$ cat src/rtl/tile_line_fetcher_pkg.sv
// Shared video definitions for the tile line fetcher: tilemap entry layout,
// map/pattern geometry and the fetch FSM state encoding.
package tile_line_fetcher_pkg;

  localparam int TILE_IDX_MSB = 8;
  localparam int HFLIP_BIT    = 9;
  localparam int VFLIP_BIT    = 10;
  localparam int TILEMAP_COLS = 64;
  localparam int TILE_WORDS   = 16;
  localparam int LINE_BUF_W   = 9;

  typedef enum logic [2:0] {
    ST_IDLE = 3'd0,
    ST_MAP  = 3'd1,
    ST_PAT0 = 3'd2,
    ST_PAT1 = 3'd3,
    ST_ISS0 = 3'd4,
    ST_ISS1 = 3'd5
  } state_e;

endpackage

$ cat src/rtl/tile_line_fetcher_if.sv
// VRAM read port and renderer start port of the tile line fetcher, bundled.
// master = fetcher side, slave = VRAM arbiter / renderer side.
interface tile_line_fetcher_if #(
  parameter int VADDR_W = 13
) ();
  logic               vram_req;
  logic [VADDR_W-1:0] vram_addr;
  logic               vram_ack;
  logic [15:0]        vram_rddata;
  logic [8:0]         render_idx;
  logic [15:0]        render_data;
  logic               render_start;
  logic               render_busy;
  logic               render_last_pixel;

  modport master (
    output vram_req, vram_addr, render_idx, render_data, render_start,
    input  vram_ack, vram_rddata, render_busy, render_last_pixel
  );

  modport slave (
    input  vram_req, vram_addr, render_idx, render_data, render_start,
    output vram_ack, vram_rddata, render_busy, render_last_pixel
  );
endinterface

$ cat src/rtl/tile_line_fetcher.sv
// Walks one tilemap row per scanline, fetches entry + two pattern words per
// tile from VRAM, applies scroll/flip and hands each word to the line renderer.
module tile_line_fetcher
  import tile_line_fetcher_pkg::*;
#(
  parameter int NUM_TILES = 41,
  parameter int VADDR_W   = 13
) (
  input  logic               clk,
  input  logic               reset_n,
  input  logic               line_start,
  input  logic [7:0]         line_num,
  input  logic [8:0]         scroll_x,
  input  logic [7:0]         scroll_y,
  input  logic [VADDR_W-1:0] map_base,
  tile_line_fetcher_if.master bus,
  output logic               line_done,
  output logic               busy
);

  function automatic logic [VADDR_W-1:0] map_addr(input logic [VADDR_W-1:0] base,
                                                  input logic [4:0] row,
                                                  input logic [5:0] col0,
                                                  input logic [5:0] t);
    logic [5:0] col;
    col = col0 + t;
    return VADDR_W'(32'(base) + 32'(row) * 32'(TILEMAP_COLS) + 32'(col));
  endfunction

  function automatic logic [VADDR_W-1:0] pat_addr(input logic [10:0] entry,
                                                  input logic [2:0] ypix,
                                                  input logic w);
    logic [2:0] prow;
    prow = entry[VFLIP_BIT] ? (3'd7 - ypix) : ypix;
    return VADDR_W'(32'(entry[TILE_IDX_MSB:0]) * 32'(TILE_WORDS) + 32'(prow) * 32'd2 + 32'(w));
  endfunction

  function automatic logic [15:0] nib_rev(input logic [15:0] d);
    return {d[3:0], d[7:4], d[11:8], d[15:12]};
  endfunction

  // Negative offsets wrap into the unused top of the line buffer.
  function automatic logic [LINE_BUF_W-1:0] line_idx(input logic [5:0] t,
                                                     input logic k,
                                                     input logic [2:0] fine);
    return LINE_BUF_W'(32'(t) * 32'd8 + 32'(k) * 32'd4 - 32'(fine));
  endfunction

  state_e             state_q, state_d;
  logic [4:0]         row_q, row_d;
  logic [2:0]         ypix_q, ypix_d;
  logic [5:0]         col0_q, col0_d;
  logic [2:0]         fine_q, fine_d;
  logic [VADDR_W-1:0] base_q, base_d;
  logic [5:0]         t_q, t_d;
  logic [10:0]        entry_q, entry_d;
  logic [15:0]        w0_q, w0_d, w1_q, w1_d;
  logic               drain_q, drain_d;
  logic               req_q, req_d;
  logic [VADDR_W-1:0] addr_q, addr_d;
  logic [8:0]         idx_q, idx_d;
  logic [15:0]        data_q, data_d;
  logic               start_q, start_d;
  logic               done_q, done_d;
  logic               busy_q, busy_d;
  logic [7:0]         y_s;
  logic               ready_s, final_s, finishing_s;

  // Next-state, datapath and registered-output computation.
  always_comb begin
    state_d = state_q; row_d = row_q; ypix_d = ypix_q; col0_d = col0_q;
    fine_d = fine_q; base_d = base_q; t_d = t_q; entry_d = entry_q;
    w0_d = w0_q; w1_d = w1_q; drain_d = drain_q; req_d = req_q; addr_d = addr_q;
    idx_d = idx_q; data_d = data_q; start_d = 1'b0; done_d = 1'b0;
    y_s         = line_num + scroll_y;
    ready_s     = !bus.render_busy || bus.render_last_pixel;
    final_s     = (t_q == 6'(NUM_TILES - 1));
    finishing_s = (state_q == ST_ISS1) && ready_s && final_s;

    case (state_q)
      ST_IDLE: state_d = ST_IDLE;
      ST_MAP, ST_PAT0, ST_PAT1: begin
        if (!req_q) begin
          req_d = 1'b1;
          if (state_q == ST_MAP)       addr_d = map_addr(base_q, row_q, col0_q, t_q);
          else if (state_q == ST_PAT0) addr_d = pat_addr(entry_q, ypix_q, 1'b0);
          else                         addr_d = pat_addr(entry_q, ypix_q, 1'b1);
        end else if (bus.vram_ack) begin
          req_d = 1'b0;
          if (drain_q) begin
            // Completed read belonged to an aborted line; discard it.
            drain_d = 1'b0;
          end else if (state_q == ST_MAP) begin
            entry_d = bus.vram_rddata[10:0];
            state_d = ST_PAT0;
          end else if (state_q == ST_PAT0) begin
            w0_d    = bus.vram_rddata;
            state_d = ST_PAT1;
          end else begin
            w1_d    = bus.vram_rddata;
            state_d = ST_ISS0;
          end
        end else begin
          req_d = req_q;
        end
      end
      ST_ISS0: begin
        if (ready_s) begin
          start_d = 1'b1;
          idx_d   = line_idx(t_q, 1'b0, fine_q);
          data_d  = entry_q[HFLIP_BIT] ? nib_rev(w1_q) : w0_q;
          state_d = ST_ISS1;
        end else begin
          state_d = ST_ISS0;
        end
      end
      ST_ISS1: begin
        if (ready_s) begin
          start_d = 1'b1;
          idx_d   = line_idx(t_q, 1'b1, fine_q);
          data_d  = entry_q[HFLIP_BIT] ? nib_rev(w0_q) : w1_q;
          if (final_s) begin
            done_d  = 1'b1;
            state_d = ST_IDLE;
          end else begin
            t_d     = t_q + 6'd1;
            state_d = ST_MAP;
          end
        end else begin
          state_d = ST_ISS1;
        end
      end
      default: state_d = ST_IDLE;
    endcase

    if (line_start) begin
      row_d   = y_s[7:3];
      ypix_d  = y_s[2:0];
      col0_d  = scroll_x[8:3];
      fine_d  = scroll_x[2:0];
      base_d  = map_base;
      t_d     = 6'd0;
      state_d = ST_MAP;
      if (state_q == ST_IDLE || finishing_s) begin
        req_d   = 1'b0;
        drain_d = 1'b0;
      end else begin
        // Abort: an unacked read stays on the bus until its ack arrives.
        start_d = 1'b0;
        done_d  = 1'b0;
        idx_d   = idx_q;
        data_d  = data_q;
        req_d   = req_q && !bus.vram_ack;
        drain_d = req_q && !bus.vram_ack;
      end
    end else begin
      base_d = base_d;
    end
    busy_d = (state_d != ST_IDLE);
  end

  // State and output registers with synchronous active-low reset.
  always_ff @(posedge clk) begin
    if (!reset_n) begin
      state_q <= ST_IDLE; row_q <= 5'd0; ypix_q <= 3'd0; col0_q <= 6'd0;
      fine_q <= 3'd0; base_q <= '0; t_q <= 6'd0; entry_q <= 11'd0;
      w0_q <= 16'd0; w1_q <= 16'd0; drain_q <= 1'b0; req_q <= 1'b0;
      addr_q <= '0; idx_q <= 9'd0; data_q <= 16'd0; start_q <= 1'b0;
      done_q <= 1'b0; busy_q <= 1'b0;
    end else begin
      state_q <= state_d; row_q <= row_d; ypix_q <= ypix_d; col0_q <= col0_d;
      fine_q <= fine_d; base_q <= base_d; t_q <= t_d; entry_q <= entry_d;
      w0_q <= w0_d; w1_q <= w1_d; drain_q <= drain_d; req_q <= req_d;
      addr_q <= addr_d; idx_q <= idx_d; data_q <= data_d; start_q <= start_d;
      done_q <= done_d; busy_q <= busy_d;
    end
  end

  assign bus.vram_req     = req_q;
  assign bus.vram_addr    = addr_q;
  assign bus.render_idx   = idx_q;
  assign bus.render_data  = data_q;
  assign bus.render_start = start_q;
  assign line_done        = done_q;
  assign busy             = busy_q;

endmodule

$ cat src/flat_wrapper.sv
// flat-port wrapper written by rule: the top's interface ports become plain ports
module tile_line_fetcher_flat import tile_line_fetcher_pkg::*;
#(
  parameter int NUM_TILES = 41,
  parameter int VADDR_W   = 13
)
  (clk, reset_n, line_start, line_num, scroll_x, scroll_y, map_base, line_done, busy, bus_vram_req, bus_vram_addr, bus_render_idx, bus_render_data, bus_render_start, bus_vram_ack, bus_vram_rddata, bus_render_busy, bus_render_last_pixel);
  tile_line_fetcher_if #(.VADDR_W(VADDR_W)) bus_i ();
  input  logic clk;
  input  logic reset_n;
  input  logic line_start;
  input  logic [7:0] line_num;
  input  logic [8:0] scroll_x;
  input  logic [7:0] scroll_y;
  input  logic [VADDR_W-1:0] map_base;
  output logic line_done;
  output logic busy;
  output wire logic [$bits(bus_i.vram_req)-1:0] bus_vram_req;
  output wire logic [$bits(bus_i.vram_addr)-1:0] bus_vram_addr;
  output wire logic [$bits(bus_i.render_idx)-1:0] bus_render_idx;
  output wire logic [$bits(bus_i.render_data)-1:0] bus_render_data;
  output wire logic [$bits(bus_i.render_start)-1:0] bus_render_start;
  input wire logic [$bits(bus_i.vram_ack)-1:0] bus_vram_ack;
  input wire logic [$bits(bus_i.vram_rddata)-1:0] bus_vram_rddata;
  input wire logic [$bits(bus_i.render_busy)-1:0] bus_render_busy;
  input wire logic [$bits(bus_i.render_last_pixel)-1:0] bus_render_last_pixel;
  assign bus_vram_req = bus_i.vram_req;
  assign bus_vram_addr = bus_i.vram_addr;
  assign bus_render_idx = bus_i.render_idx;
  assign bus_render_data = bus_i.render_data;
  assign bus_render_start = bus_i.render_start;
  assign bus_i.vram_ack = bus_vram_ack;
  assign bus_i.vram_rddata = bus_vram_rddata;
  assign bus_i.render_busy = bus_render_busy;
  assign bus_i.render_last_pixel = bus_render_last_pixel;
  tile_line_fetcher #(.NUM_TILES(NUM_TILES), .VADDR_W(VADDR_W)) u_core (.clk(clk), .reset_n(reset_n), .line_start(line_start), .line_num(line_num), .scroll_x(scroll_x), .scroll_y(scroll_y), .map_base(map_base), .bus(bus_i), .line_done(line_done), .busy(busy));
endmodule
$ cat config.mk
export PLATFORM = asap7
export DESIGN_NAME = tile_line_fetcher_flat
export DESIGN_NICKNAME = d
export VERILOG_FILES = /design/src/rtl/tile_line_fetcher_pkg.sv /design/src/rtl/tile_line_fetcher_if.sv /design/src/rtl/tile_line_fetcher.sv /design/src/flat_wrapper.sv
export SDC_FILE = /design/constraint.sdc
export NUM_CORES = 1
export LEC_CHECK = 0
export ABC_AREA = 1
export BUFFER_PORTS_ARGS = -buffer_cell BUFx4_ASAP7_75t_R
export CAP_MARGIN = 20
export CORE_UTILIZATION = 45
export CORNER = TC
export DETAILED_ROUTE_END_ITERATION = 12
export GPL_TIMING_DRIVEN = 0
export HOLD_SLACK_MARGIN = 3.0
export MAX_ROUTING_LAYER = M5
export PLACE_DENSITY = 0.69
export SYNTH_ARGS = -nofsm -noshare
export SYNTH_HDL_FRONTEND = slang
export SYNTH_SLANG_ARGS = --single-unit
$ cat constraint.sdc
# times in ps, capacitances in fF
create_clock -name clk -period 436 [get_ports clk]
set_input_delay 87.2 -clock clk [delete_from_list [all_inputs] [get_ports clk]]
set_output_delay 87.2 -clock clk [all_outputs]
set_load 1 [all_outputs]
# == Word-level counts from Yosys, hierarchy flattened ==
# Cells that the tools add are included.
# Widths: inputs -> output; s select.
# op_classes
addsub,11
n_eq_ne,7
muxes,43
bitwise_logic,6
reduce_logical,21
# op_table
cell,n
$mux 16,6
$mux 9,4
$pmux 16 s2,1
$mux 13,2
$mux 3,8
$mux 1,20
$pmux 9 s2,1
$sub 9x3->9,2
$add 13x1->13 const B,1
$add 13x11->13,1
$add 13x4->13,1
$add 13x6->13,1
$reduce_and 6->1,2
$add 9x3->9 const B,1
$pmux 3 s3,1
$add 8x8->8,1
$add 6x1->6 const B,1
$add 6x6->6,1
$eq 3x2->1 const B,2
$eq 3x3->1 const B,2
$eq 6x6->1 const B,1
$not 1->1,6
$reduce_and 3->1,2
$reduce_bool 2->1,3
12 further kinds,17
# totals
register_bits,125
input_bits,60
out_inout_bits,42
wordCells,106

# == Depth between registers and ports, before layout ==
# Gate-level depths: netlist of run 1.
# logic_depth
ltp_word,9
ltp_mapped,15

# == Least setup slack after synthesis of run 1 ==
# Ideal clock, no wire load.
# synth_path
kind,register -> register
from,register u_core.t_q[1]
to,register u_core.addr_q[10] (netlist: u_core.bus.vram_addr[10])
setup_ps,21.6
arrival_time_ps,427.5
path_slack_ps,-13.1
path_stages_with_launch,15
n_path_buf,1
period_less_slack_ps,449.1
cell_sequence,DFFHQNx1 > BUFx3 > INVx1 > FAx1 > INVx1 > FAx1 > FAx1 > FAx1 > MAJx2 > OAI21x1 > AOI21x1 > OAI21x1 > AND2x2 > OAI21x1 > AOI21x1
# synth_between
elab_chain_cells,3
# synth_rtl
element,line,rtl
start: declaration,tile_line_fetcher.sv:55,"logic [5:0] t_q, t_d;"
start signal: assignment,tile_line_fetcher.sv:172,fine_q <= fine_d; base_q <= base_d; t_q <= t_d; entry_q <= entry_d;
$add 6x6->6,tile_line_fetcher.sv:26,col = col0 + t;
$add 13x6->13,tile_line_fetcher.sv:27,return VADDR_W'(32'(base) + 32'(row) * 32'(TILEMAP_COLS) + 32'(col));
$mux 13,tile_line_fetcher.sv:85,"if (state_q == ST_MAP) addr_d = map_addr(base_q, row_q, col0_q, t_q);"
end signal: assignment,tile_line_fetcher.sv:174,addr_q <= addr_d; idx_q <= idx_d; data_q <= data_d; start_q <= start_d;
end: declaration,tile_line_fetcher.sv:60,"logic [VADDR_W-1:0] addr_q, addr_d;"
# Every way passes these cells.
# A chain may end at the register's enable or synchronous reset.

# == Final worst setup path of run 1 ==
# layout_path
from,register u_core.t_q[0]
to,register u_core.addr_q[11] (netlist: u_core.bus.vram_addr[11])
# Same word-level chain as after synthesis.

==> impl_metrics.json, run 1 <==
{
  "outcome": "completed",
  "synth_commonest_cells": "INVx1 (147), DFFHQNx1 (125), NAND2x1 (120)",
  "htreeDepth": 4,
  "syn_to_final_growth_pct": 19.13,
  "setup-tns-final_ps": 0,
  "end_kind": "flop",
  "fillers": 1191,
  "final_cells": 1086,
  "coreArea_um2": 222.1,
  "dr.pass1.iters": 4,
  "p_per_area_nw_per_um2": 6705,
  "maxCapViolations": 0,
  "hold_viol_final": 0,
  "p_seq_frac": 0.445,
  "fin_area_um2": 120.8,
  "relSlewSlack": 0.6911,
  "synth_top_cells_by_area": "DFFHQNx1 (36%), NAND2x1 (10%), INVx1 (6.3%)",
  "portBuffers": 99,
  "diodes": 0,
  "viasPerCell": 6.712,
  "pwr-share-clk": 0.425,
  "clock_skew_ps": 6.984,
  "grt_pass1_wl_mm": 3.326,
  "dieArea_um2": 289.4,
  "drc": 0,
  "period_share": 0.9697,
  "tightest_slew_ps": 98.86,
  "cts_sinks": 125,
  "dp_hpwl_mm": 1.635,
  "grt_max_degree": 17,
  "die_w_um": 17.01,
  "min_period_ps": 422.8,
  "yosysUniqueCellTypes": 36,
  "ctsHoldBuffers": 0,
  "cp.buffers_inverters": 3,
  "gr-total-overflow": 0,
  "die_y_um": 17.01,
  "crit_path_cell_trace": "BUFx6f, NOR2x2, FAx1, INVx1, FAx1, FAx1, BUFx3, NOR2x1, AOI21x1, OAI21x1, NOR2x1, OAI21x1, NAND2x1, XOR2x1, OAI21x1, AOI21x1",
  "final_nets": 1033,
  "cts-buffers-inserted": 17,
  "rsz0062_at_grt": "yes",
  "switchingPower_uw": 204.7,
  "drt_iter0_drc": 89,
  "rows": 55,
  "drv_slew": 0,
  "initial_core_util": 0.4566,
  "dpl_cell_area_um2": 114.8,
  "wl_mm": 2.104,
  "drt-m2-wl_um": 842,
  "cp_data_arrival_time_ps": 490,
  "ys_seq_area_frac": 0.3594,
  "clock_tree.root_cell": "BUFx4",
  "max_freq_mhz": 2365,
  "synth_top_area_frac": 0.3594,
  "io_pins": 102,
  "clk_latency_ps": 86,
  "setup_slack_ps": 13.22,
  "setup_viol": 0,
  "slowest_delay_ps": 53,
  "cts_tree": "built",
  "m4_wirelength_um": 173,
  "timing.hold.ws_ps": 28.35,
  "grt_usage": 0.1196,
  "crit_required_ps": 503,
  "wl_m3_mm": 1.018,
  "synth_nets": 902,
  "p_leak_nw": 119.1,
  "first_global_vias": 6797,
  "power_uw": 810.1,
  "path_class": "flop to flop",
  "dpl_worst_slack_ps": -39.72,
  "hold_path.class": "primary input to flop",
  "wire_per_inst_um": 1.937,
  "final_layout_size_suffix_gt1_frac": 0.3566,
  "syn_inst": 832,
  "post-route-util": 0.5439,
  "vias": 7289,
  "crit_slowest_cell": "DFFHQNx1",
  "comb_power_share": 0.130,
  "clockBufferDepth": 2,
  "setup.worst_path.start_class": "flop",
  "yosysWarningCount": 1,
  "async_reset_ff_frac": 0,
  "routabilityCongestion": 0.6086,
  "p_int_uw": 605.3,
  "ys.flop_type": "DFFHQNx1",
  "synth.avg_cell_area_um2": 0.1219,
  "critical_path.top_delay_family": "adder cells",
  "ant_nets": 0,
  "synth_most_common_cell": "INVx1",
  "p_sw_frac": 0.2527,
  "clk_pin_slew_worst_paths_ps": 15,
  "ys_ff_latch": 125,
  "ir_drop_mv": 2.276,
  "path_max_fanout": 6,
  "syn_area_um2": 101.4,
  "yosysTopAreaCell": "DFFHQNx1",
  "dp_cells": 1041
}
==> flip-flops by register name, indices dropped and copies added, names as in the netlist, 3 cells and up <==
signal,cells
u_core.w0_q,16
u_core.row_q,5
u_core.bus.render_data,16
u_core.bus.render_idx,9
u_core.bus.vram_addr,13
u_core.col0_q,6
u_core.base_q,13
u_core.t_q,6
u_core.state_q,3
u_core.ypix_q,3
u_core.w1_q,16
u_core.fine_q,3
u_core.entry_q,11
==> metal layers <==
| layer | global-route usage | share of wire | vias up |
|---|---|---|---|
| M7 | - | 0 | - |
| M6 | - | 0 | 0 |
| M5 | 0.02393 | 0.034 | 0 |
| M4 | 0.02750 | 0.082 | 82 |
| M3 | 0.1838 | 0.48 | 371 |
| M2 | 0.2121 | 0.40 | 3907 |
| M1 | - | - | 2929 |
==> cells by family after synthesis <==
group	Yosys count	synth area share
compound gates	255	0.2812
simple gates	214	0.1899
buf+inv	198	0.1019
flops	125	0.3594
xor+xnor	29	0.04615
fa+ha+maj	11	0.02142
==> power by group through the flow <==
| stage | Clock (mW) | Combinational (mW) | Sequential (mW) |
|---|---|---|---|
| 2_1_floorplan | 0 | 0.0756 | 0.370 |
| 3_3_place_gp | 0 | 0.105 | 0.371 |
| 3_5_place_dp | 0 | 0.105 | 0.371 |
| 4_1_cts | 0.346 | 0.106 | 0.361 |
| 5_1_grt | 0.357 | 0.112 | 0.360 |
| 6_report | 0.344 | 0.106 | 0.360 |
==> worst reg2reg max path, delay by kind of cell (launching register included) <==
family | cells | stage delay (ps)
xor+xnor | 1 | 24
fa+ha+maj | 3 | 118
simple gates | 4 | 64
compound gates | 5 | 75
buf+inv | 3 | 72
flops | 1 | 53
==> path summary, 6_finish.rpt <==
path	cells past startpoint	to	start	slack (ps)
min	2	u_core.col0_q[1]$_SDFFE_PN0P_	scroll_x[4]	28
max	16	u_core.bus.vram_addr[11]$_SDFFE_PN0P_	u_core.t_q[0]$_SDFFE_PP0P_	13
max reg2reg	16	u_core.bus.vram_addr[11]$_SDFFE_PN0P_	u_core.t_q[0]$_SDFFE_PP0P_	13
min reg2reg	1	u_core.bus.render_data[1]$_SDFFE_PN0P_	u_core.bus.render_data[1]$_SDFFE_PN0P_	58
==> placed cells by master, fill, tap and decap left out, drive strengths merged, types with 6 or more instances in the layout <==
cell / Yosys / layout
FA: 10 / 10
BUF: 47 / 183
DFFHQN: 125 / 125
OR3: 7 / 7
AND3: 26 / 26
XNOR2: 6 / 6
AO22: 25 / 25
XOR2: 23 / 23
INV: 151 / 159
NOR2: 32 / 32
OA211: 32 / 32
AND2: 20 / 20
OAI21: 22 / 22
NAND2: 124 / 124
OA21: 61 / 61
AOI211: 17 / 17
AOI21: 26 / 26
AO21: 65 / 65
==> what timing repair did <==
| item | in CTS | in global routing |
|---|---|---|
| gates resized for setup | 0 | 3 |
| endpoints found under the hold margin | 0 | 0 |
| setup endpoints to repair | 6 | 7 |
| gates cloned | 0 | 0 |
| setup buffers | 2 | 11 |
| pin swaps | 2 | 3 |
==> cell type report <==
cell class	count	area (um^2)	share of cell area
clock buffers	24	4.184	0.03463
multi-input cells	509	54.63	0.4522
repair buffers	112	11.24	0.09304
clock inverters	8	0.6707	0.005551
plain buffers	47	3.732	0.03089
well taps	110	3.208	0.02655
flip-flops and latches	125	36.46	0.3018
inverters	151	6.692	0.05539
Note: power is estimated with default switching activity, not from simulation.
==> run 2: changes to the inputs <==
ABC_AREA = unset   (was 1)
GPL_TIMING_DRIVEN = unset   (was 0)
SLEW_MARGIN = 20   (was unset)
==> impl_metrics.json, run 2 <==
{
  "min_period_ps": 474.5,
  "clk_latency_ps": 84,
  "wire_per_inst_um": 1.809,
  "tightest_slew_ps": 190.5,
  "ys_seq_area_frac": 0.3595,
  "final_nets": 961,
  "async_reset_ff_frac": 0,
  "synth_commonest_cells": "OA211x2 (139), NAND2x1 (135), DFFHQNx1 (125)",
  "dr.pass1.iters": 4,
  "cts_tree": "built",
  "path_class": "flop to flop",
  "cts-buffers-inserted": 17,
  "p_leak_nw": 120.6,
  "timing.hold.ws_ps": 41.79,
  "portBuffers": 101,
  "yosysWarningCount": 1,
  "die_w_um": 17.01,
  "crit_path_cell_trace": "NOR2x2, FAx1, INVx1, FAx1, FAx1, FAx1, MAJx2, MAJx2, OA211x2, OR4x1, XNOR2x2, OA211x2",
  "dieArea_um2": 289.3,
  "cts_sinks": 125,
  "cp.buffers_inverters": 1,
  "yosysTopAreaCell": "DFFHQNx1",
  "grt_usage": 0.1030,
  "clock_skew_ps": 5.144,
  "slowest_delay_ps": 64,
  "setup_slack_ps": -38.55,
  "ys_ff_latch": 125,
  "post-route-util": 0.5426,
  "rsz0062_at_grt": "yes",
  "setup_viol": 6,
  "wl_mm": 1.834,
  "maxCapViolations": 0,
  "fin_area_um2": 120.5,
  "max_freq_mhz": 2107,
  "synth_nets": 866,
  "diodes": 0,
  "dp_hpwl_mm": 1.337,
  "crit_slowest_cell": "DFFHQNx1",
  "yosysUniqueCellTypes": 39,
  "die_y_um": 17.01,
  "ys.flop_type": "DFFHQNx1",
  "drt_iter0_drc": 172,
  "dpl_cell_area_um2": 113.0,
  "relSlewSlack": 0.4047,
  "clockBufferDepth": 2,
  "vias": 6869,
  "initial_core_util": 0.4564,
  "io_pins": 102,
  "path_max_fanout": 3,
  "cp_data_arrival_time_ps": 543,
  "rows": 55,
  "coreArea_um2": 222.1,
  "clock_tree.root_cell": "BUFx4",
  "hold_path.class": "primary input to flop",
  "synth_top_cells_by_area": "DFFHQNx1 (36%), OA211x2 (16%), NAND2x1 (12%)",
  "hold_viol_final": 0,
  "ant_nets": 0,
  "grt_max_degree": 71,
  "final_layout_size_suffix_gt1_frac": 0.4646,
  "violations": "setup timing",
  "p_per_area_nw_per_um2": 7769,
  "setup.worst_path.start_class": "flop",
  "gr-total-overflow": 0,
  "synth_most_common_cell": "OA211x2",
  "final_common_cell": "OA211x2",
  "end_kind": "flop",
  "syn_inst": 796,
  "grt_pass1_wl_mm": 2.991,
  "crit_required_ps": 505,
  "critPathMostFrequentCell": "FAx1",
  "period_share": 1.088,
  "htreeDepth": 4,
  "synth_top_area_frac": 0.3595,
  "routabilityCongestion": 0.5850,
  "drv_slew": 0,
  "syn_to_final_growth_pct": 18.87,
  "first_global_vias": 6362,
  "critical_path.top_delay_family": "adder cells",
  "clk_pin_slew_worst_paths_ps": 15,
  "final_cell_mix": "OA211x2 (139), NAND2x1 (135), DFFHQNx1 (125)",
  "viasPerCell": 6.774,
  "synth.avg_cell_area_um2": 0.1274,
  "ir_drop_mv": 3.994,
  "outcome": "complete, but fails checks",
  "drc": 0,
  "syn_area_um2": 101.4
}
-- run 2: cell type report --
cell class / count / area (um^2)
Clock buffer: 24 / 5.642
Multi-Input combinational cell: 519 / 56.25
Clock inverter: 8 / 1.487
Fill cell: 1132 / 101.6
Sequential cell: 125 / 36.45
Inverter: 93 / 4.082
Tap cell: 110 / 3.208
Timing Repair Buffer: 135 / 13.40
-- run 2: timing repair --
| item | CTS | global route |
|---|---|---|
| endpoints found under the setup margin | 6 | 9 |
| resized for setup | 1 | 1 |
| pin swaps | 8 | 3 |
| gates cloned | 0 | 0 |
| hold buffers | 0 | 0 |
| setup buffers | 2 | 1 |
-- run 2: stage by stage --
step / power [mW] / worst slack (ps) / cells / setup TNS [ps]
floorplan: 0.4675 / -51.64 / 796 / -123.9
global placement: 0.4983 / -35.16 / 979 / -108.1
detailed placement: 0.4988 / -41.36 / 979 / -141.5
CTS: 0.9398 / -40.56 / 1013 / -152.8
global route: 0.9566 / -55.02 / 1014 / -259.9
finish: 0.9363 / -38.55 / 1014 / -142.8
-- run 2: logic make-up (layout without fill, tap and decap cells) --
group                    count (synthesis)  in the layout  synth area share
flip-flops                             125            125            0.3595
AO/OA/AOI/OAI                          203            203            0.2360
XOR/XNOR                                35             35           0.05551
adder cells (fa/ha/maj)                 20             20           0.03307
buffers and inverters                  152            260           0.08628
AND/OR/NAND/NOR                        261            261            0.2297
-- run 2: where the power goes --
| part | switching (mW) | total (mW) | internal [mW] |
|---|---|---|---|
| Sequential | 0.0130 | 0.366 | 0.353 |
| Combinational | 0.0520 | 0.123 | 0.0707 |
| Clock | 0.161 | 0.447 | 0.287 |
-- run 2: layer usage --
| metal | track usage | wire length, um |
|---|---|---|
| M2 | 0.1956 | 814 |
| M3 | 0.1415 | 808 |
| M4 | 0.03176 | 149 |
| M5 | 0.02080 | 63 |
| M6 | - | 0 |
| M7 | - | 0 |
-- run 2: path summary, 6_finish.rpt --
kind	startpoint	end	slack (ps)	depth (start not counted)
worst max-delay path	u_core.col0_q[0]$_SDFFE_PN0P_	u_core.bus.vram_addr[10]$_SDFFE_PN0P_	-39	12
worst min-delay path	map_base[9]	u_core.base_q[9]$_SDFFE_PN0P_	42	2
worst max register to register	u_core.col0_q[0]$_SDFFE_PN0P_	u_core.bus.vram_addr[10]$_SDFFE_PN0P_	-39	12
worst min register to register	u_core.bus.vram_addr[4]$_SDFFE_PN0P_	u_core.bus.vram_addr[4]$_SDFFE_PN0P_	60	1
==> run 3: changes to the inputs <==
SETUP_SLACK_MARGIN = 20.0   (was unset)
==> impl_metrics.json, run 3 (same netlist as run 2, synthesis figures left out) <==
{
  "grt_usage": 0.1044,
  "first_global_vias": 6450,
  "p_leak_nw": 120.0,
  "die_w_um": 17.01,
  "crit_required_ps": 506,
  "drc": 0,
  "hold_path_startpoint": "map_base[12]",
  "path_max_fanout": 3,
  "p_per_area_nw_per_um2": 7100,
  "vias": 6969,
  "final_layout_size_suffix_gt1_frac": 0.4675,
  "rr_endpoint": "u_core.bus.vram_addr[10]$_SDFFE_PN0P_",
  "maxCapViolations": 0,
  "cp_data_arrival_time_ps": 547,
  "portBuffers": 101,
  "max_freq_mhz": 2094,
  "rsz0062_at_grt": "yes",
  "switchingPower_uw": 236.5,
  "clk_latency_ps": 84,
  "cts-buffers-inserted": 17,
  "period_share": 1.095,
  "path_class": "flop to flop",
  "comb_power_share": 0.145,
  "setup_slack_ps": -41.57,
  "wire_per_inst_um": 1.825,
  "routabilityCongestion": 0.5810,
  "clk_pin_slew_worst_paths_ps": 17,
  "gr-total-overflow": 0,
  "violations": "setup timing",
  "relSlewSlack": 0.6128,
  "ctsHoldBuffers": 0,
  "dr.pass1.iters": 3,
  "grt_max_degree": 63,
  "p_sw_frac": 0.2763,
  "clockBufferDepth": 2,
  "cts_tree": "built",
  "reg2reg_slack_ps": -42,
  "die_y_um": 17.01,
  "initial_core_util": 0.4564,
  "clock_skew_ps": 5.337,
  "pwr-share-clk": 0.428,
  "setup_viol": 8,
  "drv_slew": 0,
  "viasPerCell": 6.839,
  "setup.worst_path.start_class": "flop",
  "grt_pass1_wl_mm": 2.989,
  "p_int_uw": 619.2,
  "min_period_ps": 477.6,
  "power_uw": 855.9,
  "hold_path.class": "primary input to flop",
  "coreArea_um2": 222.1,
  "ir_drop_mv": 2.611,
  "final_common_cell": "OA211x2",
  "p_seq_frac": 0.427,
  "ant_nets": 0,
  "dpl_worst_slack_ps": -41.28,
  "cp-startpoint": "u_core.t_q[0]$_SDFFE_PP0P_",
  "final_nets": 966,
  "cts_sinks": 125,
  "syn_to_final_growth_pct": 18.90,
  "hold_viol_final": 0,
  "io_pins": 102,
  "dieArea_um2": 289.3,
  "clock_tree.root_cell": "BUFx4",
  "tightest_slew_ps": 123.9,
  "outcome": "complete, but fails checks",
  "final_cell_mix": "OA211x2 (139), NAND2x1 (135), DFFHQNx1 (125)",
  "drt_iter0_drc": 168,
  "r2r_cells": 12,
  "dp_hpwl_mm": 1.345,
  "rows": 55,
  "end_kind": "flop",
  "htreeDepth": 4,
  "cp-endpoint": "u_core.bus.vram_addr[10]$_SDFFE_PN0P_",
  "wl_mm": 1.860,
  "r2r-start": "u_core.t_q[0]$_SDFFE_PP0P_",
  "diodes": 0
}
## run 3: cell types whose count changed in the layout (fill, tap and decap cells not counted)
cell and change:
BUFx10 -1, CKINVDCx6p67 +3, BUFx24 -4, INVx5 +2
BUFx6f +5
## run 3: worst min-delay path by stage
stage	cells past startpoint	slack, ps	endpoint
floorplan	1	56	u_core.bus.vram_addr[4]$_SDFFE_PN0P_
global placement	1	58	u_core.bus.vram_addr[4]$_SDFFE_PN0P_
detailed placement	1	58	u_core.bus.vram_addr[4]$_SDFFE_PN0P_
CTS	2	39	u_core.base_q[6]$_SDFFE_PN0P_
global route	2	36	u_core.base_q[10]$_SDFFE_PN0P_
finish	2	41	u_core.base_q[12]$_SDFFE_PN0P_
## run 3: what timing repair did
action,4_1_cts,5_1_grt
gates resized for setup,2,3
setup buffers,4,2
gates cloned,0,0
pin swaps,7,11
setup endpoints to repair,9,9
## run 3: per-stage QoR
| stage | utilization | TNS, ps | instances | hold WS [ps] | cell area (um^2) |
|---|---|---|---|---|---|
| 6_report | 0.5427 | -228.2 | 1019 | 41.11 | 120.5 |
| 5_1_grt | 0.5427 | -366.8 | 1019 | 35.76 | 120.5 |
| 4_1_cts | 0.5411 | -177.9 | 1017 | 39.13 | 120.2 |
| 3_5_place_dp | 0.5101 | -147.0 | 981 | 58.35 | 113.3 |
| 3_3_place_gp | 0.5101 | -109.0 | 981 | 58.32 | 113.3 |
| 2_1_floorplan | - | -121.8 | 796 | 56.38 | 101.4 |
## run 3: metal layers
| metal | wire (um) | vias up | GRT usage |
|---|---|---|---|
| M1 | - | 2889 | - |
| M2 | 818 | 3753 | 0.1932 |
| M3 | 849 | 263 | 0.1488 |
| M4 | 127 | 64 | 0.02901 |
| M5 | 64 | 0 | 0.02293 |
| M6 | 0 | 0 | - |
| M7 | 0 | - | - |
## run 3: power by group through the flow
| stage | clock (mW) | sequential, mW | combinational [mW] |
|---|---|---|---|
| finish | 0.366 | 0.366 | 0.124 |
| global route | 0.381 | 0.366 | 0.130 |
| CTS | 0.368 | 0.366 | 0.124 |
| detailed placement | 0 | 0.377 | 0.122 |
| global placement | 0 | 0.377 | 0.122 |
| floorplan | 0 | 0.373 | 0.0949 |
## run 3: critical path, cell delays in order, from the launching register on
cell	delay [ps]
DFFHQNx1	63
NOR2x2	15
FAx1	54
INVx1	21
FAx1	27
FAx1	44
FAx1	40
MAJx2	40
MAJx2	30
OA211x2	36
OR4x1	37
XNOR2x2	29
OA211x2	25
## run 3: layout make-up
cell class / instances / area [um^2]
fillers: 1153 / 101.6
inverters: 93 / 4.082
clock buffers: 19 / 3.689
clock inverters: 13 / 2.741
flip-flops and latches: 125 / 36.45
well taps: 110 / 3.208
repair buffers: 140 / 14.13
multi-input cells: 519 / 56.25
